This design was run with modified .lib files in place of the original ASAP7 PDK's. Gate delays, capacitances and power were changed (see the excerpt below), so these are not the results of the original ASAP7. The PDK's .lef, .gds and wire RC files are unchanged.

**src/rtl/hd_ctrl_pkg.sv**
```systemverilog
// Shared definitions for the HD save/load controllers: state encoding and
// default slot geometry.
package hd_ctrl_pkg;

  typedef enum logic [1:0] {
    OCIOSO   = 2'd0,
    LER      = 2'd1,
    ESCREVER = 2'd2,
    FIM      = 2'd3
  } hd_state_t;

  localparam int PROG_SIZE_DEFAULT = 150;
  localparam int HD_OFFSET_DEFAULT = 200;
  localparam int RAM_BASE_DEFAULT  = 550;

endpackage

```
**src/rtl/controlador_salva_hd.sv**
```systemverilog
// Copies one PROG_SIZE-word program image from RAM into an HD slot.
// Optional running checksum output enabled with HD_SAVE_CHECKSUM_EN.
import hd_ctrl_pkg::*;

// state    | meaning
// OCIOSO   | idle, waiting for Store_to_HD
// LER      | RAM read issued, data arrives next cycle
// ESCREVER | hd_wr_en high, waiting for hd_wr_ready
// FIM      | last word written, concluido pulse
module controlador_salva_hd #(
  parameter int ADDR_WIDTH = 12,
  parameter int DATA_WIDTH = 32,
  parameter int PROG_SIZE  = PROG_SIZE_DEFAULT,
  parameter int HD_OFFSET  = HD_OFFSET_DEFAULT,
  parameter int RAM_BASE   = RAM_BASE_DEFAULT
) (
  input  logic                  Clock,
  input  logic                  Reset,
  input  logic                  Store_to_HD,
  input  logic [ADDR_WIDTH-1:0] indice_programa,
  input  logic [DATA_WIDTH-1:0] ram_rd_data,
  input  logic                  hd_wr_ready,
  output logic [ADDR_WIDTH-1:0] endereco_RAM,
  output logic [ADDR_WIDTH-1:0] endereco_HD,
  output logic [DATA_WIDTH-1:0] hd_wr_data,
  output logic                  hd_wr_en,
  output logic                  salvando,
  output logic                  concluido
`ifdef HD_SAVE_CHECKSUM_EN
  ,
  output logic [DATA_WIDTH-1:0] soma
`endif
);

  localparam int CNT_W = (PROG_SIZE > 1) ? $clog2(PROG_SIZE) : 1;
  localparam logic [ADDR_WIDTH-1:0] L_PROG_SIZE = ADDR_WIDTH'(PROG_SIZE);
  localparam logic [ADDR_WIDTH-1:0] L_HD_OFFSET = ADDR_WIDTH'(HD_OFFSET);
  localparam logic [ADDR_WIDTH-1:0] L_RAM_BASE  = ADDR_WIDTH'(RAM_BASE);
  localparam logic [CNT_W-1:0]      L_LAST      = CNT_W'(PROG_SIZE - 1);

  hd_state_t             r_state;
  hd_state_t             w_next;
  logic [ADDR_WIDTH-1:0] r_addr_ram;
  logic [ADDR_WIDTH-1:0] r_addr_hd;
  logic [CNT_W-1:0]      r_cnt;
  logic [ADDR_WIDTH-1:0] w_hd_base;
  logic                  w_start;
  logic                  w_xfer;
  logic                  w_last;

  // Only the low ADDR_WIDTH bits of the product matter, so the
  // truncated multiply gives the same result as wrapping the full one.
  assign w_hd_base = indice_programa * L_PROG_SIZE + L_HD_OFFSET;
  assign w_last    = (r_cnt == L_LAST);

  always_comb begin
    w_next    = r_state;
    w_start   = 1'b0;
    w_xfer    = 1'b0;
    hd_wr_en  = 1'b0;
    salvando  = 1'b1;
    concluido = 1'b0;
    case (r_state)
      OCIOSO: begin
        salvando = 1'b0;
        if (Store_to_HD) begin
          w_start = 1'b1;
          w_next  = LER;
        end
      end
      LER: w_next = ESCREVER;
      ESCREVER: begin
        hd_wr_en = 1'b1;
        if (hd_wr_ready) begin
          w_xfer = 1'b1;
          w_next = w_last ? FIM : LER;
        end
      end
      FIM: begin
        concluido = 1'b1;
        w_next    = OCIOSO;
      end
      default: w_next = OCIOSO;
    endcase
  end

  always_ff @(posedge Clock) begin
    if (Reset) begin
      r_state    <= OCIOSO;
      r_addr_ram <= '0;
      r_addr_hd  <= '0;
      r_cnt      <= '0;
    end else begin
      r_state <= w_next;
      if (w_start) begin
        r_addr_ram <= L_RAM_BASE;
        r_addr_hd  <= w_hd_base;
        r_cnt      <= '0;
      end else if (w_xfer && !w_last) begin
        r_addr_ram <= r_addr_ram + 1'b1;
        r_addr_hd  <= r_addr_hd + 1'b1;
        r_cnt      <= r_cnt + 1'b1;
      end
    end
  end

  assign endereco_RAM = r_addr_ram;
  assign endereco_HD  = r_addr_hd;
  assign hd_wr_data   = ram_rd_data;

`ifdef HD_SAVE_CHECKSUM_EN
  logic [DATA_WIDTH-1:0] r_soma;

  always_ff @(posedge Clock) begin
    if (Reset || w_start)
      r_soma <= '0;
    else if (w_xfer)
      r_soma <= r_soma + ram_rd_data;
  end

  assign soma = r_soma;
`endif

endmodule

```
**config.mk**
```make
export PLATFORM = asap7
export DESIGN_NAME = controlador_salva_hd
export DESIGN_NICKNAME = d
export VERILOG_FILES = /design/src/rtl/hd_ctrl_pkg.sv /design/src/rtl/controlador_salva_hd.sv
export SDC_FILE = /design/constraint.sdc
export NUM_CORES = 1
export LEC_CHECK = 0
export BC_NLDM_LIB_FILES = /design/modified/asap7sc7p5t_AO_RVT_FF_nldm_211120.lib /design/modified/asap7sc7p5t_INVBUF_RVT_FF_nldm_220122.lib /design/modified/asap7sc7p5t_OA_RVT_FF_nldm_211120.lib /design/modified/asap7sc7p5t_SIMPLE_RVT_FF_nldm_211120.lib /design/modified/asap7sc7p5t_SEQ_RVT_FF_nldm_220123.lib
export BUFFER_PORTS_ARGS = -buffer_cell BUFx2_ASAP7_75t_R
export CAP_MARGIN = 10
export CORE_MARGIN = 1
export CORE_UTILIZATION = 53
export CORNER = BC
export CTS_BUF_LIST = BUFx16f_ASAP7_75t_R
export CTS_CLUSTER_SIZE = 30
export DETAILED_ROUTE_END_ITERATION = 8
export GPL_TIMING_DRIVEN = 0
export PLACE_DENSITY = 0.94
export SETUP_SLACK_MARGIN = 10.0
export SLEW_MARGIN = 30
export SYNTH_ARGS = -nofsm -noshare
export SYNTH_HDL_FRONTEND = slang
export SYNTH_SLANG_ARGS = --single-unit
```
**constraint.sdc**
```tcl
# times in ps, capacitances in fF
create_clock -name Clock -period 520 [get_ports Clock]
set_input_delay 0 -clock Clock [delete_from_list [all_inputs] [get_ports Clock]]
set_output_delay 0 -clock Clock [all_outputs]
set_load 5 [all_outputs]
```
**asap7_excerpts/config.mk**
```make
# Some lines of asap7/config.mk
# The design's config.mk overrides what is set with ?=.
export DONT_USE_CELLS          = *x1p*_ASAP7* *xp*_ASAP7*
export DONT_USE_CELLS          += SDF* ICG*
export MIN_ROUTING_LAYER       ?= M2
export MIN_CLK_ROUTING_LAYER   ?= M4
export MAX_ROUTING_LAYER       ?= M7
```
**asap7_excerpts/tech.lef**
```lef
# Some lines of asap7/lef/asap7_tech_1x_201209.lef
LAYER M1
  TYPE ROUTING ;
  DIRECTION VERTICAL ;
  PITCH 0.036 ;
  WIDTH 0.018 ;
END M1
LAYER M2
  TYPE ROUTING ;
  DIRECTION HORIZONTAL ;
  WIDTH 0.018 ;
  PITCH 0.045 0.036 ;
END M2
LAYER M3
  TYPE ROUTING ;
  DIRECTION VERTICAL ;
  PITCH 0.036 ;
  WIDTH 0.018 ;
END M3
LAYER M4
  TYPE ROUTING ;
  DIRECTION HORIZONTAL ;
  PITCH 0.048 ;
  WIDTH 0.024 ;
END M4
LAYER M5
  TYPE ROUTING ;
  DIRECTION VERTICAL ;
  PITCH 0.048 ;
  WIDTH 0.024 ;
END M5
LAYER M6
  TYPE ROUTING ;
  DIRECTION HORIZONTAL ;
  PITCH 0.064 ;
  WIDTH 0.032 ;
END M6
LAYER M7
  TYPE ROUTING ;
  DIRECTION VERTICAL ;
  PITCH 0.064 ;
  WIDTH 0.032 ;
  TYPE ROUTING ;
  DIRECTION VERTICAL ;
END M7
# Some lines of asap7/lef/asap7sc7p5t_28_R_1x_220121a.lef
SITE asap7sc7p5t
  CLASS CORE ;
  SIZE 0.054 BY 0.270 ;
END asap7sc7p5t
```
**asap7_excerpts/setRC.tcl**
```tcl
# Some lines of asap7/setRC.tcl
# Resistance in kohm and capacitance in fF, per um of wire. Final timing uses extracted values instead.
set_layer_rc -layer M2 -resistance 4.62311E-02 -capacitance 1.84542E-01
set_layer_rc -layer M3 -resistance 3.63251E-02 -capacitance 1.53955E-01
set_layer_rc -layer M4 -resistance 2.03083E-02 -capacitance 1.89434E-01
set_layer_rc -layer M5 -resistance 1.93005E-02 -capacitance 1.71593E-01
set_layer_rc -layer M6 -resistance 1.18619E-02 -capacitance 1.76146E-01
set_layer_rc -layer M7 -resistance 1.25311E-02 -capacitance 1.47030E-01
set_wire_rc -signal -resistance 3.23151E-02 -capacitance 1.73323E-01
set_wire_rc -clock -resistance 5.13971E-02 -capacitance 1.44549E-01
```
**asap7_excerpts/modified/cells.lib**
```liberty
/* modified .lib: these are not the original PDK's values */
/* An excerpt, not the whole library; the values are the modified ones that the flow read. Cells:
   for some kinds of gate, the type with the most total area after synthesis (run 1). Some cells of
   the worst setup path after layout (run 1) are included. Delay tables are given for some arcs of
   that path, cut to the rows and columns near its slews and loads. Where several tables fit an
   arc's edges, the slowest sets its delay; tables that set no delay on this path are left out. The
   other tables are samples, cut to their first index points. Units and nominal conditions, the same
   in each file, are given once. Other cells, attributes and tables are omitted. */
/* /design/modified/asap7sc7p5t_AO_RVT_FF_nldm_211120.lib (modified) */
library (asap7sc7p5t_AO_RVT_FF_nldm_211120) {
  delay_model : table_lookup;
  capacitive_load_unit (1,ff);
  leakage_power_unit : "1pW";
  time_unit : "1ps";
  voltage_unit : "1V";
  nom_voltage : 0.77;
  lu_table_template (delay_template_7x7_x1) {
    variable_1 : input_net_transition;
    variable_2 : total_output_net_capacitance;
  }
  cell (AO21x1_ASAP7_75t_R) {
    area : 0.08748;
    leakage_power () {
      value : 54.9501;
    }
    pin (Y) {
      direction : output;
      function : "(A1 * A2) + (B)";
      max_capacitance : 46.08;
    }
    pin (A1) {
      direction : input;
      capacitance : 0.682009;
    }
    pin (A2) {
      direction : input;
      capacitance : 0.69759;
    }
    pin (B) {
      direction : input;
      capacitance : 0.697909;
    }
  }
  cell (AOI21x1_ASAP7_75t_R) {
    area : 0.11664;
    pin (Y) {
      direction : output;
      function : "(!A1 * !B) + (!A2 * !B)";
      max_capacitance : 23.04;
      timing () {
        related_pin : "A2";
        timing_sense : negative_unate;
        timing_type : combinational;
        cell_rise (delay_template_7x7_x1) {
          index_1 ("10, 20");
          index_2 ("0.72, 1.44, 2.88");
          values ( \
            "9.12648, 11.0893, 14.9352", \
            "11.0079, 13.2757, 17.4334" \
          );
        }
      }
    }
    pin (A1) {
      direction : input;
      capacitance : 1.36377;
    }
    pin (A2) {
      direction : input;
      capacitance : 1.19875;
    }
    pin (B) {
      direction : input;
      capacitance : 1.36578;
    }
  }
}
/* /design/modified/asap7sc7p5t_INVBUF_RVT_FF_nldm_220122.lib (modified) */
library (asap7sc7p5t_INVBUF_RVT_FF_nldm_211120) {
  lu_table_template (delay_template_7x7_x1) {
    variable_1 : input_net_transition;
    variable_2 : total_output_net_capacitance;
  }
  power_lut_template (power_template_7x7_x1) {
    variable_1 : input_transition_time;
    variable_2 : total_output_net_capacitance;
  }
  cell (BUFx2_ASAP7_75t_R) {
    area : 0.0729;
    leakage_power () {
      value : 66.9735;
    }
    pin (Y) {
      direction : output;
      function : "A";
      max_capacitance : 92.16;
      timing () {
        related_pin : "A";
        timing_sense : positive_unate;
        timing_type : combinational;
        cell_fall (delay_template_7x7_x1) {
          index_1 ("5, 10");
          index_2 ("2.88, 5.76, 11.52");
          values ( \
            "18.7266, 23.3052, 31.6356", \
            "20.6941, 25.2376, 33.5654" \
          );
        }
      }
      internal_power () {
        related_pin : "A";
        rise_power (power_template_7x7_x1) {
          index_1 ("5, 10, 20");
          index_2 ("1.44, 2.88, 5.76");
          values ( \
            "0.123919, 0.129574, 0.135576", \
            "0.12021, 0.125134, 0.130848", \
            "0.11706, 0.120501, 0.123561" \
          );
        }
      }
    }
    pin (A) {
      direction : input;
      capacitance : 0.646287;
    }
  }
  cell (INVx1_ASAP7_75t_R) {
    area : 0.04374;
    leakage_power () {
      value : 26.7453;
    }
    pin (Y) {
      direction : output;
      function : "!A";
      max_capacitance : 46.08;
      timing () {
        related_pin : "A";
        timing_sense : negative_unate;
        timing_type : combinational;
        cell_rise (delay_template_7x7_x1) {
          index_1 ("20, 40, 80, 160");
          index_2 ("1.44, 2.88, 5.76, 11.52");
          values ( \
            "18.4874, 25.7189, 37.8846, 61.9387", \
            "24.6179, 34.3051, 48.9738, 73.4091", \
            "33.2643, 46.1776, 65.9253, 95.5096", \
            "45.2885, 62.4939, 89.4394, 128.955" \
          );
        }
      }
    }
    pin (A) {
      direction : input;
      capacitance : 0.656367;
    }
  }
}
/* /design/modified/asap7sc7p5t_OA_RVT_FF_nldm_211120.lib (modified) */
library (asap7sc7p5t_OA_RVT_FF_nldm_211120) {
  lu_table_template (delay_template_7x7_x1) {
    variable_1 : input_net_transition;
    variable_2 : total_output_net_capacitance;
  }
  cell (OAI21x1_ASAP7_75t_R) {
    area : 0.11664;
    leakage_power () {
      value : 65.9337;
    }
    pin (Y) {
      direction : output;
      function : "(!A1 * !A2) + (!B)";
      max_capacitance : 46.08;
      timing () {
        related_pin : "A1";
        timing_sense : negative_unate;
        timing_type : combinational;
        cell_rise (delay_template_7x7_x1) {
          index_1 ("5, 10, 20");
          index_2 ("0.72, 1.44");
          values ( \
            "8.08155, 10.1124", \
            "9.67729, 11.6763", \
            "12.3404, 14.813" \
          );
        }
      }
    }
    pin (A1) {
      direction : input;
      capacitance : 1.4127;
    }
    pin (A2) {
      direction : input;
      capacitance : 1.22997;
    }
    pin (B) {
      direction : input;
      capacitance : 1.57193;
    }
  }
}
/* /design/modified/asap7sc7p5t_SIMPLE_RVT_FF_nldm_211120.lib (modified) */
library (asap7sc7p5t_SIMPLE_RVT_FF_nldm_250407) {
  lu_table_template (delay_template_7x7) {
    variable_1 : input_net_transition;
    variable_2 : total_output_net_capacitance;
  }
  power_lut_template (power_template_7x7) {
    variable_1 : input_transition_time;
    variable_2 : total_output_net_capacitance;
  }
  cell (AND2x2_ASAP7_75t_R) {
    area : 0.08748;
    cell_leakage_power : 94.1312;
    leakage_power () {
      value : 94.1312;
    }
    pin (Y) {
      direction : output;
      function : "(A * B)";
      max_capacitance : 92.16;
    }
    pin (A) {
      direction : input;
      capacitance : 0.803048;
    }
    pin (B) {
      direction : input;
      capacitance : 0.819356;
    }
  }
  cell (AND3x2_ASAP7_75t_R) {
    area : 0.10206;
    pin (Y) {
      direction : output;
      function : "(A * B * C)";
      max_capacitance : 92.16;
      timing () {
        related_pin : "C";
        timing_sense : positive_unate;
        timing_type : combinational;
        cell_fall (delay_template_7x7) {
          index_1 ("80, 160, 320");
          index_2 ("2.88, 5.76");
          values ( \
            "42.766, 48.0923", \
            "55.1106, 60.8202", \
            "72.5802, 78.9346" \
          );
        }
      }
    }
    pin (A) {
      direction : input;
      capacitance : 0.928859;
    }
    pin (B) {
      direction : input;
      capacitance : 0.869516;
    }
    pin (C) {
      direction : input;
      capacitance : 0.916636;
    }
  }
  cell (FAx1_ASAP7_75t_R) {
    area : 0.20412;
    cell_leakage_power : 119.253;
    leakage_power () {
      value : 119.253;
    }
    pin (CON) {
      direction : output;
      function : "(!A * !B) + (!A * !CI) + (!B * !CI)";
      max_capacitance : 46.08;
    }
    pin (SN) {
      direction : output;
      function : "(A * B * !CI) + (A * !B * CI) + (!A * B * CI) + (!A * !B * !CI)";
      max_capacitance : 46.08;
      timing () {
        related_pin : "B";
        timing_sense : non_unate;
        timing_type : combinational;
        cell_fall (delay_template_7x7) {
          index_1 ("40, 80");
          index_2 ("2.88, 5.76");
          values ( \
            "73.302, 114.021", \
            "86.5851, 128.603" \
          );
        }
      }
    }
    pin (A) {
      direction : input;
      capacitance : 2.16588;
    }
    pin (B) {
      direction : input;
      capacitance : 2.3765;
    }
    pin (CI) {
      direction : input;
      capacitance : 1.75037;
    }
  }
  cell (NAND2x1_ASAP7_75t_R) {
    area : 0.08748;
    cell_leakage_power : 67.9112;
    leakage_power () {
      value : 67.9112;
    }
    pin (Y) {
      direction : output;
      function : "(!A) + (!B)";
      max_capacitance : 46.08;
      timing () {
        related_pin : "A";
        timing_sense : negative_unate;
        timing_type : combinational;
        cell_fall (delay_template_7x7) {
          index_1 ("10, 20");
          index_2 ("0.72, 1.44");
          values ( \
            "7.44046, 9.33886", \
            "8.69973, 10.8896" \
          );
        }
      }
    }
    pin (A) {
      direction : input;
      capacitance : 1.26241;
    }
    pin (B) {
      direction : input;
      capacitance : 1.26424;
    }
  }
  cell (NOR2x1_ASAP7_75t_R) {
    area : 0.08748;
    cell_leakage_power : 24.7714;
    leakage_power () {
      value : 24.7714;
    }
    pin (Y) {
      direction : output;
      function : "(!A * !B)";
      max_capacitance : 46.08;
      timing () {
        related_pin : "A";
        timing_sense : negative_unate;
        timing_type : combinational;
        cell_rise (delay_template_7x7) {
          index_1 ("5, 10, 20");
          index_2 ("0.72, 1.44");
          values ( \
            "9.74749, 12.4614", \
            "11.4984, 14.2988", \
            "13.754, 17.093" \
          );
        }
      }
    }
    pin (A) {
      direction : input;
      capacitance : 1.05676;
    }
    pin (B) {
      direction : input;
      capacitance : 1.07106;
    }
  }
  cell (OR3x1_ASAP7_75t_R) {
    area : 0.08748;
    cell_leakage_power : 63.3418;
    leakage_power () {
      value : 63.3418;
    }
    pin (Y) {
      direction : output;
      function : "(A) + (B) + (C)";
      max_capacitance : 46.08;
    }
    pin (A) {
      direction : input;
      capacitance : 0.673306;
    }
    pin (B) {
      direction : input;
      capacitance : 0.631583;
    }
    pin (C) {
      direction : input;
      capacitance : 0.665656;
    }
  }
  cell (OR5x1_ASAP7_75t_R) {
    area : 0.11664;
    pin (Y) {
      direction : output;
      function : "(A) + (B) + (C) + (D) + (E)";
      max_capacitance : 46.08;
      timing () {
        related_pin : "A";
        timing_sense : positive_unate;
        timing_type : combinational;
        cell_fall (delay_template_7x7) {
          index_1 ("5, 10, 20");
          index_2 ("1.44, 2.88, 5.76");
          values ( \
            "32.1999, 38.1303, 47.9066", \
            "33.3523, 39.2756, 49.0564", \
            "36.2376, 42.1483, 51.9245" \
          );
        }
      }
    }
    pin (A) {
      direction : input;
      capacitance : 0.58436;
    }
    pin (B) {
      direction : input;
      capacitance : 0.538152;
    }
    pin (C) {
      direction : input;
      capacitance : 0.536088;
    }
    pin (D) {
      direction : input;
      capacitance : 0.536506;
    }
    pin (E) {
      direction : input;
      capacitance : 0.578498;
    }
  }
  cell (XNOR2x2_ASAP7_75t_R) {
    area : 0.16038;
    cell_leakage_power : 151.278;
    leakage_power () {
      value : 151.278;
    }
    pin (Y) {
      direction : output;
      function : "(A * B) + (!A * !B)";
      max_capacitance : 92.16;
      timing () {
        related_pin : "B";
        timing_sense : positive_unate;
        timing_type : combinational;
        when : "A";
        cell_fall (delay_template_7x7) {
          index_1 ("20, 40, 80");
          index_2 ("1.44, 2.88, 5.76");
          values ( \
            "22.4153, 25.0521, 29.4443", \
            "26.096, 28.827, 33.2848", \
            "31.5738, 34.4144, 39.0487" \
          );
        }
      }
      internal_power () {
        related_pin : "B";
        rise_power (power_template_7x7) {
          index_1 ("5, 10, 20");
          index_2 ("1.44, 2.88");
          values ( \
            "0.845632, 0.858977", \
            "0.837553, 0.8501", \
            "0.832656, 0.845453" \
          );
        }
      }
    }
    pin (A) {
      direction : input;
      capacitance : 1.42856;
    }
    pin (B) {
      direction : input;
      capacitance : 1.33893;
    }
  }
}
/* /design/modified/asap7sc7p5t_SEQ_RVT_FF_nldm_220123.lib (modified) */
library (asap7sc7p5t_SEQ_RVT_FF_nldm_220123) {
  lu_table_template (delay_template_7x7) {
    variable_1 : input_net_transition;
    variable_2 : total_output_net_capacitance;
  }
  power_lut_template (passive_power_template_7x1) {
    variable_1 : input_transition_time;
  }
  cell (DFFHQNx1_ASAP7_75t_R) {
    area : 0.2916;
    leakage_power () {
      value : 114.53;
    }
    pin (QN) {
      direction : output;
      function : "IQN";
      max_capacitance : 46.08;
      timing () {
        related_pin : "CLK";
        timing_sense : non_unate;
        timing_type : rising_edge;
        cell_rise (delay_template_7x7) {
          index_1 ("5, 10, 20");
          index_2 ("0.72, 1.44, 2.88");
          values ( \
            "41.181, 45.2452, 51.8901", \
            "43.0999, 47.1155, 53.7681", \
            "46.2279, 50.2945, 56.9383" \
          );
        }
      }
    }
    pin (CLK) {
      direction : input;
      capacitance : 0.652512;
      internal_power () {
        when : "(!D * !QN)";
        fall_power (passive_power_template_7x1) {
          index_1 ("5, 10");
          values ( \
            "0.47446, 0.47063" \
          );
        }
      }
    }
    pin (D) {
      direction : input;
      capacitance : 0.776687;
    }
    ff (IQN,IQNN) {
      clocked_on : "CLK";
      next_state : "!D";
    }
  }
}
```
(results with the modified .lib)
---- Use of the excerpt's cells after synthesis (run 1) ----
cells by type
  library cell                   number  area of all instances (µm²)
  DFFHQNx1                       34      9.914
  XNOR2x2                        31      4.972
  BUFx2                          38      2.770
  INVx1                          50      2.187
  FAx1                           10      2.041
  AND2x2                         19      1.662
  NAND2x1                        19      1.662
  AO21x1                         17      1.487
  OR3x1                          13      1.137
  AOI21x1                        9       1.050
  OAI21x1                        9       1.050
  NOR2x1                         10      0.875
  OR5x1                          1       0.117
  AND3x2                         1       0.102
  types not in the excerpt (26)  94      10.760
  all cells                      355     41.786

---- Cell delays on the worst setup path of the routed design (run 1) ----
Extracted parasitics: loads include the wires, and delays are computed at the effective capacitance, not at the whole load.
launch
  path kind ............................... input -> register
  input arrival ........................... 0.0 ps
arc by arc
  library cell  pins     edges       wire delay to the input (ps)  input slew (ps)  load (fF)  arc delay (ps)  output arrival (ps)
  BUFx2         A->Y     fall->fall  0.0                           0.1              3.17       17.2            17.2
  BUFx3         A->Y     fall->fall  0.2                           13.7             8.78       25.4            42.8
  INVx1         A->Y     fall->rise  0.9                           23.0             4.98       36.0            79.6
  FAx1          B->SN    rise->fall  0.2                           55.1             4.27       97.0            176.9
  AND3x2        C->Y     fall->fall  0.5                           101.2            3.94       48.0            225.3
  FAx1          B->CON   fall->rise  0.2                           20.5             5.55       51.1            276.6
  FAx1          CON->SN  rise->fall  0.0                           90.8             3.81       42.2            318.7
  INVx1         A->Y     fall->rise  0.3                           89.8             2.37       43.3            362.3
  AO221x1       A1->Y    rise->rise  0.1                           54.1             2.47       39.1            401.5
  AO21x1        A1->Y    rise->rise  0.2                           21.4             1.84       18.9            420.6
  NAND2x1       A->Y     rise->fall  0.1                           15.5             0.64       7.9             428.6
  OR5x1         A->Y     fall->fall  0.0                           11.5             2.39       37.6            466.2
  XNOR2x2       B->Y     fall->fall  0.2                           23.9             2.27       24.6            491.0
  XNOR2x1       B->Y     fall->fall  0.1                           11.1             1.26       16.6            507.7
  AOI21x1       A2->Y    fall->rise  0.1                           11.7             0.97       10.1            518.0
end of the path
  arrival ................................. 518.1 ps
  required time ........................... 545.8 ps
  slack ................................... 27.7 ps

(results with the modified .lib)
==> qor.csv, run 1 <==
metric,value,unit
Layout fillers,392,
PD cells,7620,mW/mm²
Synth Net Count,413,
DP Wirelength,676,µm
"non-filler cells, final",497,
Via density,6.27,
fraction of layout cells with a size suffix above 1,0.508,
"Cell Area, Placed",48.6,µm²
clock period minus worst slack,492,ps
ys async rst share,0,
Post-synth top flop,DFFHQNx1,
GRT Overall Usage,0.0840,
Pre-Repair DR Iteration Count,3,
postcts setup bufs,0,
Avg WL per Cell,1.60,µm
first-pass GRT wire length,1340,µm
area grow syn2layout,21.0,%
placed cells,487,
Die Width,10.9,µm
Pleak,28.5,nW
#FFs+latches synth,34,
row count,32,
vias in the first global route,3199,
fin. max-slew vios,0,
post-layout util,0.665,
fin crit share,0.947,
crit end category,flop,
Worst Skew,2.75,ps
status,"complete, no violations",
DRC Markers,0,
"Distinct cells, synth",40,
RSZ-0062 raised after global routing,no,
CTS Sinks,34,
routed via count,3114,
# port buffers,68,
Startpoint Class,input pin,
sequential element share of the synthesized area,0.237,
Total Neg Setup Slack,0,ps
H-tree Lvls,2,
root buffer cell,BUFx16f,
clock slew at reported path FFs,10,ps
Final #Nets,491,
Bufs on Longest Clock Path,2,
post-route cell area,50.6,µm²
Fmax,2.03,GHz
Worst-Skew Late Latency,39,ps
largest net degree at the start of global routing,11,
CTS Buf Count,5,
hold slack final,5.90,ps
syn avg cell area,0.118,µm²
gate count of the mapped netlist,355,
Final setup viols,0,
Final Hold Fails,0,
diode count,0,
max_cap viols,0,
number of antenna-violating nets in the routed design,0,
worst vdd ir,0.00223,V
grt ovf,0,
Initial DRC Count,52,
Slew HR,0.550,
Core ar.,76.0,µm²
Synth warnings,1,
"Max FO, Critical Path",7,
CTS tree,done,
Mapped Area,41.8,µm²
worst-margin pin slew,144,ps
"Data required, critical path",546,ps
Die ar.,118,µm²
Ports,107,
GP Congestion,0.518,
Initial Util,0.549,
Chip Height,10.9,µm
crit path kind,in -> reg,
overall routed net length,795,µm
Worst Path Arrival,518,ps
Worst Hold Class,in -> reg,
==> where the power goes <==
group | leakage, nW | total (mW) | internal, mW | switching (mW)
logic | 23.0 | 0.207 | 0.0801 | 0.127
clock network | 1.34 | 0.0998 | 0.0494 | 0.0505
registers | 4.22 | 0.0786 | 0.0715 | 0.00710
total | 28.5 | 0.386 | 0.201 | 0.185
==> cells in the mapped netlist, types with 3 or more instances <==
cell	number	area share
AO221x1	3	0.010
AND2x2	19	0.040
OAI21x1	9	0.025
BUFx6f	3	0.010
DFFHQNx1	34	0.24
AOI211x1	3	0.013
NOR2x1	10	0.021
AO21x1	17	0.036
OA21x2	8	0.020
BUFx3	3	0.0063
AO22x1	4	0.013
FAx1	10	0.049
NAND2x1	19	0.040
OR3x1	13	0.027
XNOR2x2	31	0.12
XOR2x2	6	0.023
INVx1	50	0.052
AOI21x1	9	0.025
OR3x2	5	0.012
BUFx2	38	0.066
OR2x2	8	0.017
OR4x1	4	0.0098
OA211x2	7	0.020
MAJx2	3	0.0094
AND3x1	19	0.040
==> per-stage QoR <==
step                setup WS (ps)  power (mW)
floorplan                    45.8       0.264
global placement            -5.71       0.284
detailed placement          -12.0       0.288
CTS                          29.7       0.387
global route                 10.2       0.399
finish                       27.7       0.386
==> cell families after synthesis <==
logic type | after synthesis | synth area share
AND/OR/NAND/NOR | 109 | 0.245
buffers and inverters | 98 | 0.143
AO/OA/AOI/OAI | 62 | 0.166
XOR/XNOR | 39 | 0.150
flip-flops | 34 | 0.237
adder cells (fa/ha/maj) | 13 | 0.0583
==> layout by cell type (no fill, tap or decap), types with 2 or more instances in the layout <==
cell	count
MAJx2	3
INVx2	3
NOR2x1	10
OR3x1	13
AO221x1	3
AND2x2	19
OR4x1	4
BUFx3	3
OR3x2	5
BUFx2	109
AO22x1	4
DFFHQNx1	34
AOI211x1	3
BUFx6f	3
OA211x2	7
XNOR2x1	2
BUFx16f	5
FAx1	10
NAND3x1	2
AO21x1	17
OA21x2	8
INVx1	50
OAI21x1	9
NAND2x1	19
XNOR2x2	31
AOI21x1	9
AND4x1	2
OR2x2	8
AND2x4	2
AND3x1	19
XOR2x2	6
==> sequential cells by signal, summed over array words and instances (netlist names) <==
| name | count |
|---|---|
| r_state | 2 |
| r_cnt | 8 |
| endereco_HD | 12 |
| endereco_RAM | 12 |
==> per-layer routing <==
layer,GRT usage,vias to the layer above,wire length [µm]
M3,0.192,186,429
M7,0,-,0
M5,0.0389,0,56
M6,0,0,0
M1,-,1244,-
M4,0.0281,76,63
M2,0.147,1608,246
==> critical path: stages <==
cell	delay, ps
BUFx2	17
BUFx3	25
INVx1	36
FAx1	97
AND3x2	48
FAx1	93
INVx1	43
AO221x1	39
AO21x1	19
NAND2x1	8
OR5x1	38
XNOR2x2	25
XNOR2x1	17
AOI21x1	10
==> final timing paths <==
path / end / start / slack [ps] / cells after the start
max: endereco_HD[11] / indice_programa[3] / 28 / 14
min reg2reg: endereco_HD[4] / endereco_HD[4] / 49 / 1
max reg2reg: r_cnt[7] / r_cnt[0] / 184 / 10
min: endereco_HD[7] / Reset / 6 / 4
==> final cells by class <==
cell class                      count  area (µm²)  share of cell area
Buffer                             45        3.59              0.0709
Multi-Input combinational cell    223        25.9               0.512
Inverter                           53        2.41              0.0476
Timing Repair Buffer               71        5.18               0.102
Tap cell                           64        1.87              0.0369
Sequential cell                    34        9.91               0.196
Clock inverter                      2       0.146             0.00288
Clock buffer                        5        1.60              0.0317
==> timing repair <==
| action | in CTS | in global routing |
|---|---|---|
| hold endpoints to repair | 6 | 0 |
| resized for setup | 0 | 0 |
| hold buffers | 3 | 0 |
Power figures use the tool's default switching activity.
==> run 2: changes to the inputs <==
--- a/config.mk
+++ b/config.mk
@@ -16,6 +16,7 @@
 export DETAILED_ROUTE_END_ITERATION = 8
 export GPL_TIMING_DRIVEN = 0
 export PLACE_DENSITY = 0.94
+export RECOVER_POWER = 100
 export SETUP_SLACK_MARGIN = 10.0
 export SLEW_MARGIN = 30
 export SYNTH_ARGS = -nofsm -noshare
(results with the modified .lib)
==> qor.csv, run 2 (synthesis gave the netlist of run 1 again) <==
metric,value,unit,change
fraction of layout cells with a size suffix above 1,0.506,,-0.00231
# port buffers,68,,unchanged
area grow syn2layout,20.5,%,
"Max FO, Critical Path",7,,unchanged
Die Width,10.9,µm,unchanged
status,"complete, no violations",,
"commonest non-fill, non-tap cell in the layout",BUFx2,,
clock period minus worst slack,493,ps,+0.499 ps
Layout fillers,395,,+0.77%
GP Congestion,0.518,,unchanged
Worst-Skew Late Latency,39,ps,about the same
overall routed net length,796,µm,+0.13%
Final Hold Fails,0,,unchanged
Worst Hold Class,in -> reg,,
Core ar.,76.0,µm²,unchanged
CTS tree,done,,
Fmax,2.03,GHz,-0.10%
R2R Setup Slk,164,ps,-20 ps
worst-margin pin slew,144,ps,unchanged
number of antenna-violating nets in the routed design,0,,unchanged
PD cells,7650,mW/mm²,+0.37%
H-tree Lvls,2,,unchanged
fin crit share,0.948,,+0.000959
"Data required, critical path",546,ps,about the same
postcts setup bufs,0,,unchanged
Die ar.,118,µm²,unchanged
hold slack final,5.87,ps,-0.0220 ps
DRC Markers,0,,unchanged
Chip Height,10.9,µm,unchanged
Final setup viols,0,,unchanged
Worst Path Arrival,519,ps,about the same
GRT Overall Usage,0.0840,,unchanged
Pleak,28.1,nW,-1.4%
"Cell Chain, Critical Path",BUFx2 -> BUFx3 -> INVx1 -> FAx1 -> AND3x2 -> FAx1 -> INVx1 -> AO221x1 -> AO21x1 -> NAND2x1 -> OR5x1 -> XNOR2x2 -> XNOR2x1 -> AOI21x1,,
vias in the first global route,3199,,unchanged
Via density,6.28,,+0.19%
Initial Util,0.549,,unchanged
slowest library cell on the worst path,FAx1,,
post-layout util,0.662,,-0.00288
worst vdd ir,0.00223,V,-0.14%
Bufs on Longest Clock Path,2,,unchanged
CTS Sinks,34,,unchanged
RSZ-0062 raised after global routing,no,,
fin. max-slew vios,0,,unchanged
first-pass GRT wire length,1340,µm,unchanged
Final #Nets,491,,unchanged
Slew HR,0.550,,unchanged
root buffer cell,BUFx16f,,
Avg WL per Cell,1.60,µm,+0.13%
Ports,107,,unchanged
routed via count,3120,,+0.19%
max incr delay on CP,97,ps,about the same
Pre-Repair DR Iteration Count,3,,unchanged
crit end category,flop,,
max_cap viols,0,,unchanged
Startpoint Class,input pin,,
row count,32,,unchanged
grt ovf,0,,unchanged
crit path kind,in -> reg,,
"Cell Area, Placed",48.6,µm²,unchanged
register area,9.91,µm²,unchanged
clock slew at reported path FFs,10,ps,about the same
Initial DRC Count,59,,+13%
multi-input logic area,25.8,µm²,-0.28%
DP Wirelength,676,µm,unchanged
Worst Skew,2.67,ps,-0.0824 ps
largest net degree at the start of global routing,11,,unchanged
CTS Buf Count,5,,unchanged
Overall Power,0.385,mW,about the same
diode count,0,,unchanged
post-route cell area,50.4,µm²,-0.43%
most frequent cells in the layout,"BUFx2 (111), INVx1 (50), DFFHQNx1 (34), XNOR2x2 (31)",,
[run 2: cell types whose count changed in the layout (fill, tap and decap cells not counted)]
cell	delta
BUFx2	+2
BUFx6f	-2
OR2x4	+1
OR2x6	-1
OR3x1	+1
OR3x2	-1
[run 2: timing repair]
| item | in CTS | in global routing |
|---|---|---|
| hold buffers | 3 | 0 |
| endpoints found under the hold margin | 6 | 0 |
| gates resized for setup | 0 | 0 |
[run 2: area by class of cell]
type / count / area share
multi-input combinational: 223 / 0.512
timing repair buffer: 71 / 0.103
inverter: 53 / 0.0478
clock inverter: 2 / 0.00290
sequential: 34 / 0.197
buffer: 45 / 0.0683
tap: 64 / 0.0371
clock buffer: 5 / 0.0318
[run 2: where the power goes]
group	leakage (nW)	switching (mW)	internal (mW)	total (mW)
logic	22.6	0.127	0.0798	0.207
clock network	1.34	0.0505	0.0494	0.0998
registers	4.22	0.00704	0.0715	0.0786
[run 2: worst paths after layout]
path / from / end / depth (start not counted)
max: indice_programa[3] / endereco_HD[11] / 14
min: Reset / endereco_HD[7] / 4
max reg2reg: r_cnt[0] / r_cnt[7] / 10
min reg2reg: endereco_HD[4] / endereco_HD[4] / 1
[run 2: critical path: cells and delay by family]
| kind | cells | cell delay [ps] |
|---|---|---|
| buffers and inverters | 4 | 122 |
| adder cells (fa/ha/maj) | 2 | 190 |
| AO/OA/AOI/OAI | 3 | 68 |
| XOR/XNOR | 2 | 41 |
| AND/OR/NAND/NOR | 3 | 94 |
[run 2: through the flow]
step / TNS (ps) / setup slack (ps) / cells
finish: 0 / 27.2 / 497
CTS: 0 / 29.7 / 497
global route: 0 / 10.2 / 497
detailed placement: -12.0 / -12.0 / 487
global placement: -5.71 / -5.71 / 487
floorplan: 0 / 45.8 / 355
[run 2: routing by layer]
metal | global-route usage | vias to the layer above | wire length, µm
M7 | 0 | - | 0
M6 | 0 | 0 | 0
M5 | 0.0389 | 0 | 56
M4 | 0.0281 | 76 | 62
M3 | 0.192 | 186 | 429
M2 | 0.147 | 1614 | 248
M1 | - | 1244 | -
==> run 3: changes to the inputs <==
==> constraint.sdc (replaced) <==
# times in ps, capacitances in fF
create_clock -name Clock -period 490 [get_ports Clock]
set_input_delay 0 -clock Clock [delete_from_list [all_inputs] [get_ports Clock]]
set_output_delay 0 -clock Clock [all_outputs]
set_load 5 [all_outputs]
(results with the modified .lib)
==> qor.csv, run 3 (synthesis gave the netlist of run 1 again) <==
metric,value,unit,change
Worst Skew,2.77,ps,+0.0990 ps
Chip Height,10.9,µm,unchanged
DRC Markers,0,,unchanged
Final setup viols,0,,unchanged
area grow syn2layout,20.7,%,
routed via count,3116,,-0.13%
worst r2r src,r_cnt[0],,
Worst Hold Class,in -> reg,,
max_cap viols,0,,unchanged
RSZ-0062 raised after global routing,no,,
overall routed net length,796,µm,unchanged
post-route cell area,50.4,µm²,+0.14%
Initial DRC Count,53,,-10%
vias in the first global route,3204,,+0.16%
hold endpoint,endereco_HD[7],,
Worst-Skew Late Latency,39,ps,about the same
Startpoint Class,input pin,,
status,"complete, no violations",,
grt ovf,0,,unchanged
R2R Setup Slk,133,ps,-30 ps
"Max FO, Critical Path",7,,unchanged
worst vdd ir,0.00237,V,+6.2%
crit end category,flop,,
most frequent cells in the layout,"BUFx2 (112), INVx1 (50), DFFHQNx1 (34), XNOR2x2 (31)",,
Bufs on Longest Clock Path,2,,unchanged
"Data required, critical path",516,ps,-30 ps
Pleak,28.2,nW,+0.12%
Slew HR,0.550,,unchanged
fraction of layout cells with a size suffix above 1,0.507,,+0.00114
worst-margin pin slew,144,ps,unchanged
post-layout util,0.663,,+0.000959
min-delay src,Reset,,
CTS tree,done,,
Ports,107,,unchanged
crit path kind,in -> reg,,
Die ar.,118,µm²,unchanged
PD cells,8110,mW/mm²,+6.0%
Worst Path Arrival,485,ps,-34 ps
row count,32,,unchanged
first-pass GRT wire length,1330,µm,-0.15%
diode count,0,,unchanged
# port buffers,68,,unchanged
largest net degree at the start of global routing,11,,unchanged
root buffer cell,BUFx16f,,
Pre-Repair DR Iteration Count,3,,unchanged
"Cell Area, Placed",48.6,µm²,unchanged
Core ar.,76.0,µm²,unchanged
Via density,6.26,,-0.33%
GP Congestion,0.518,,unchanged
"commonest non-fill, non-tap cell in the layout",BUFx2,,
fin crit share,0.937,,
clock slew at reported path FFs,10,ps,about the same
Final Hold Fails,0,,unchanged
Initial Util,0.549,,unchanged
Final #Nets,492,,+0.20%
fin. max-slew vios,0,,unchanged
Fmax,2.18,GHz,
worst reg2reg endpoint,r_cnt[7],,
DP Wirelength,676,µm,unchanged
CTS Sinks,34,,unchanged
hold path depth,4,,unchanged
CTS Buf Count,5,,unchanged
R2R cell count,10,,unchanged
clock period minus worst slack,459,ps,
number of antenna-violating nets in the routed design,0,,unchanged
H-tree Lvls,2,,unchanged
GRT Overall Usage,0.0839,,about the same
Avg WL per Cell,1.60,µm,-0.20%
Die Width,10.9,µm,unchanged
-- run 3: metal layers --
metal  GRT usage  share of wire  wire length (µm)  up-vias
M1             -              -                 -     1246
M2         0.146           0.31               245     1600
M3         0.192           0.54               430      194
M4        0.0281          0.078                62       76
M5        0.0389          0.070                56        0
M6             0              0                 0        0
M7             0              0                 0        -
-- run 3: timing repair --
item | CTS | global route
resized for setup | 0 | 0
endpoints found under the setup margin | 1 | 0
hold buffers | 3 | 0
hold endpoints to repair | 6 | 0
setup buffers | 1 | 0
-- run 3: worst max-delay path by stage --
stage	startpoint	endpoint	slack, ps	depth (start not counted)
floorplan	indice_programa[3]	endereco_HD[11]	16	13
global placement	indice_programa[3]	endereco_HD[11]	-36	14
detailed placement	indice_programa[3]	endereco_HD[11]	-42	14
CTS	indice_programa[3]	endereco_HD[11]	41	16
global route	indice_programa[3]	endereco_HD[11]	16	13
finish	indice_programa[3]	endereco_HD[11]	31	13
-- run 3: critical path: stages --
cell and delay, ps:
BUFx2 17, BUFx2 30, INVx1 39, FAx1 73, XNOR2x2 40, OR4x1 36
FAx1 34, FAx1 65, OA211x2 49, OR5x1 46, XNOR2x2 25, XNOR2x1 17
AOI21x1 10
-- run 3: report_power, final --
part	switching [mW]	leakage [nW]	internal, mW	total (mW)
registers	0.00746	4.22	0.0759	0.0834
clock network	0.0535	1.34	0.0524	0.106
logic	0.135	22.6	0.0849	0.220
total	0.196	28.2	0.213	0.409
-- run 3: cell type report --
type                       instances  area, µm²
buffer                            45       3.43
clock buffer                       5       1.60
clock inverter                     2      0.146
fill                             395       25.6
inverter                          53       2.41
multi-input combinational        223       25.8
sequential                        34       9.91
tap                               64       1.87
timing repair buffer              72       5.26
-- run 3: through the flow --
| stage | TNS (ps) | hold WS [ps] | power [mW] | setup slack (ps) | std cells |
|---|---|---|---|---|---|
| floorplan | 0 | 15.9 | 0.280 | 15.8 | 355 |
| global route | 0 | 6.93 | 0.423 | 16.1 | 498 |
| finish | 0 | 6.07 | 0.409 | 31.1 | 498 |
| detailed placement | -71.1 | 20.7 | 0.306 | -42.0 | 487 |
| global placement | -52.6 | 19.5 | 0.301 | -35.7 | 487 |
| CTS | 0 | 4.23 | 0.411 | 41.1 | 498 |
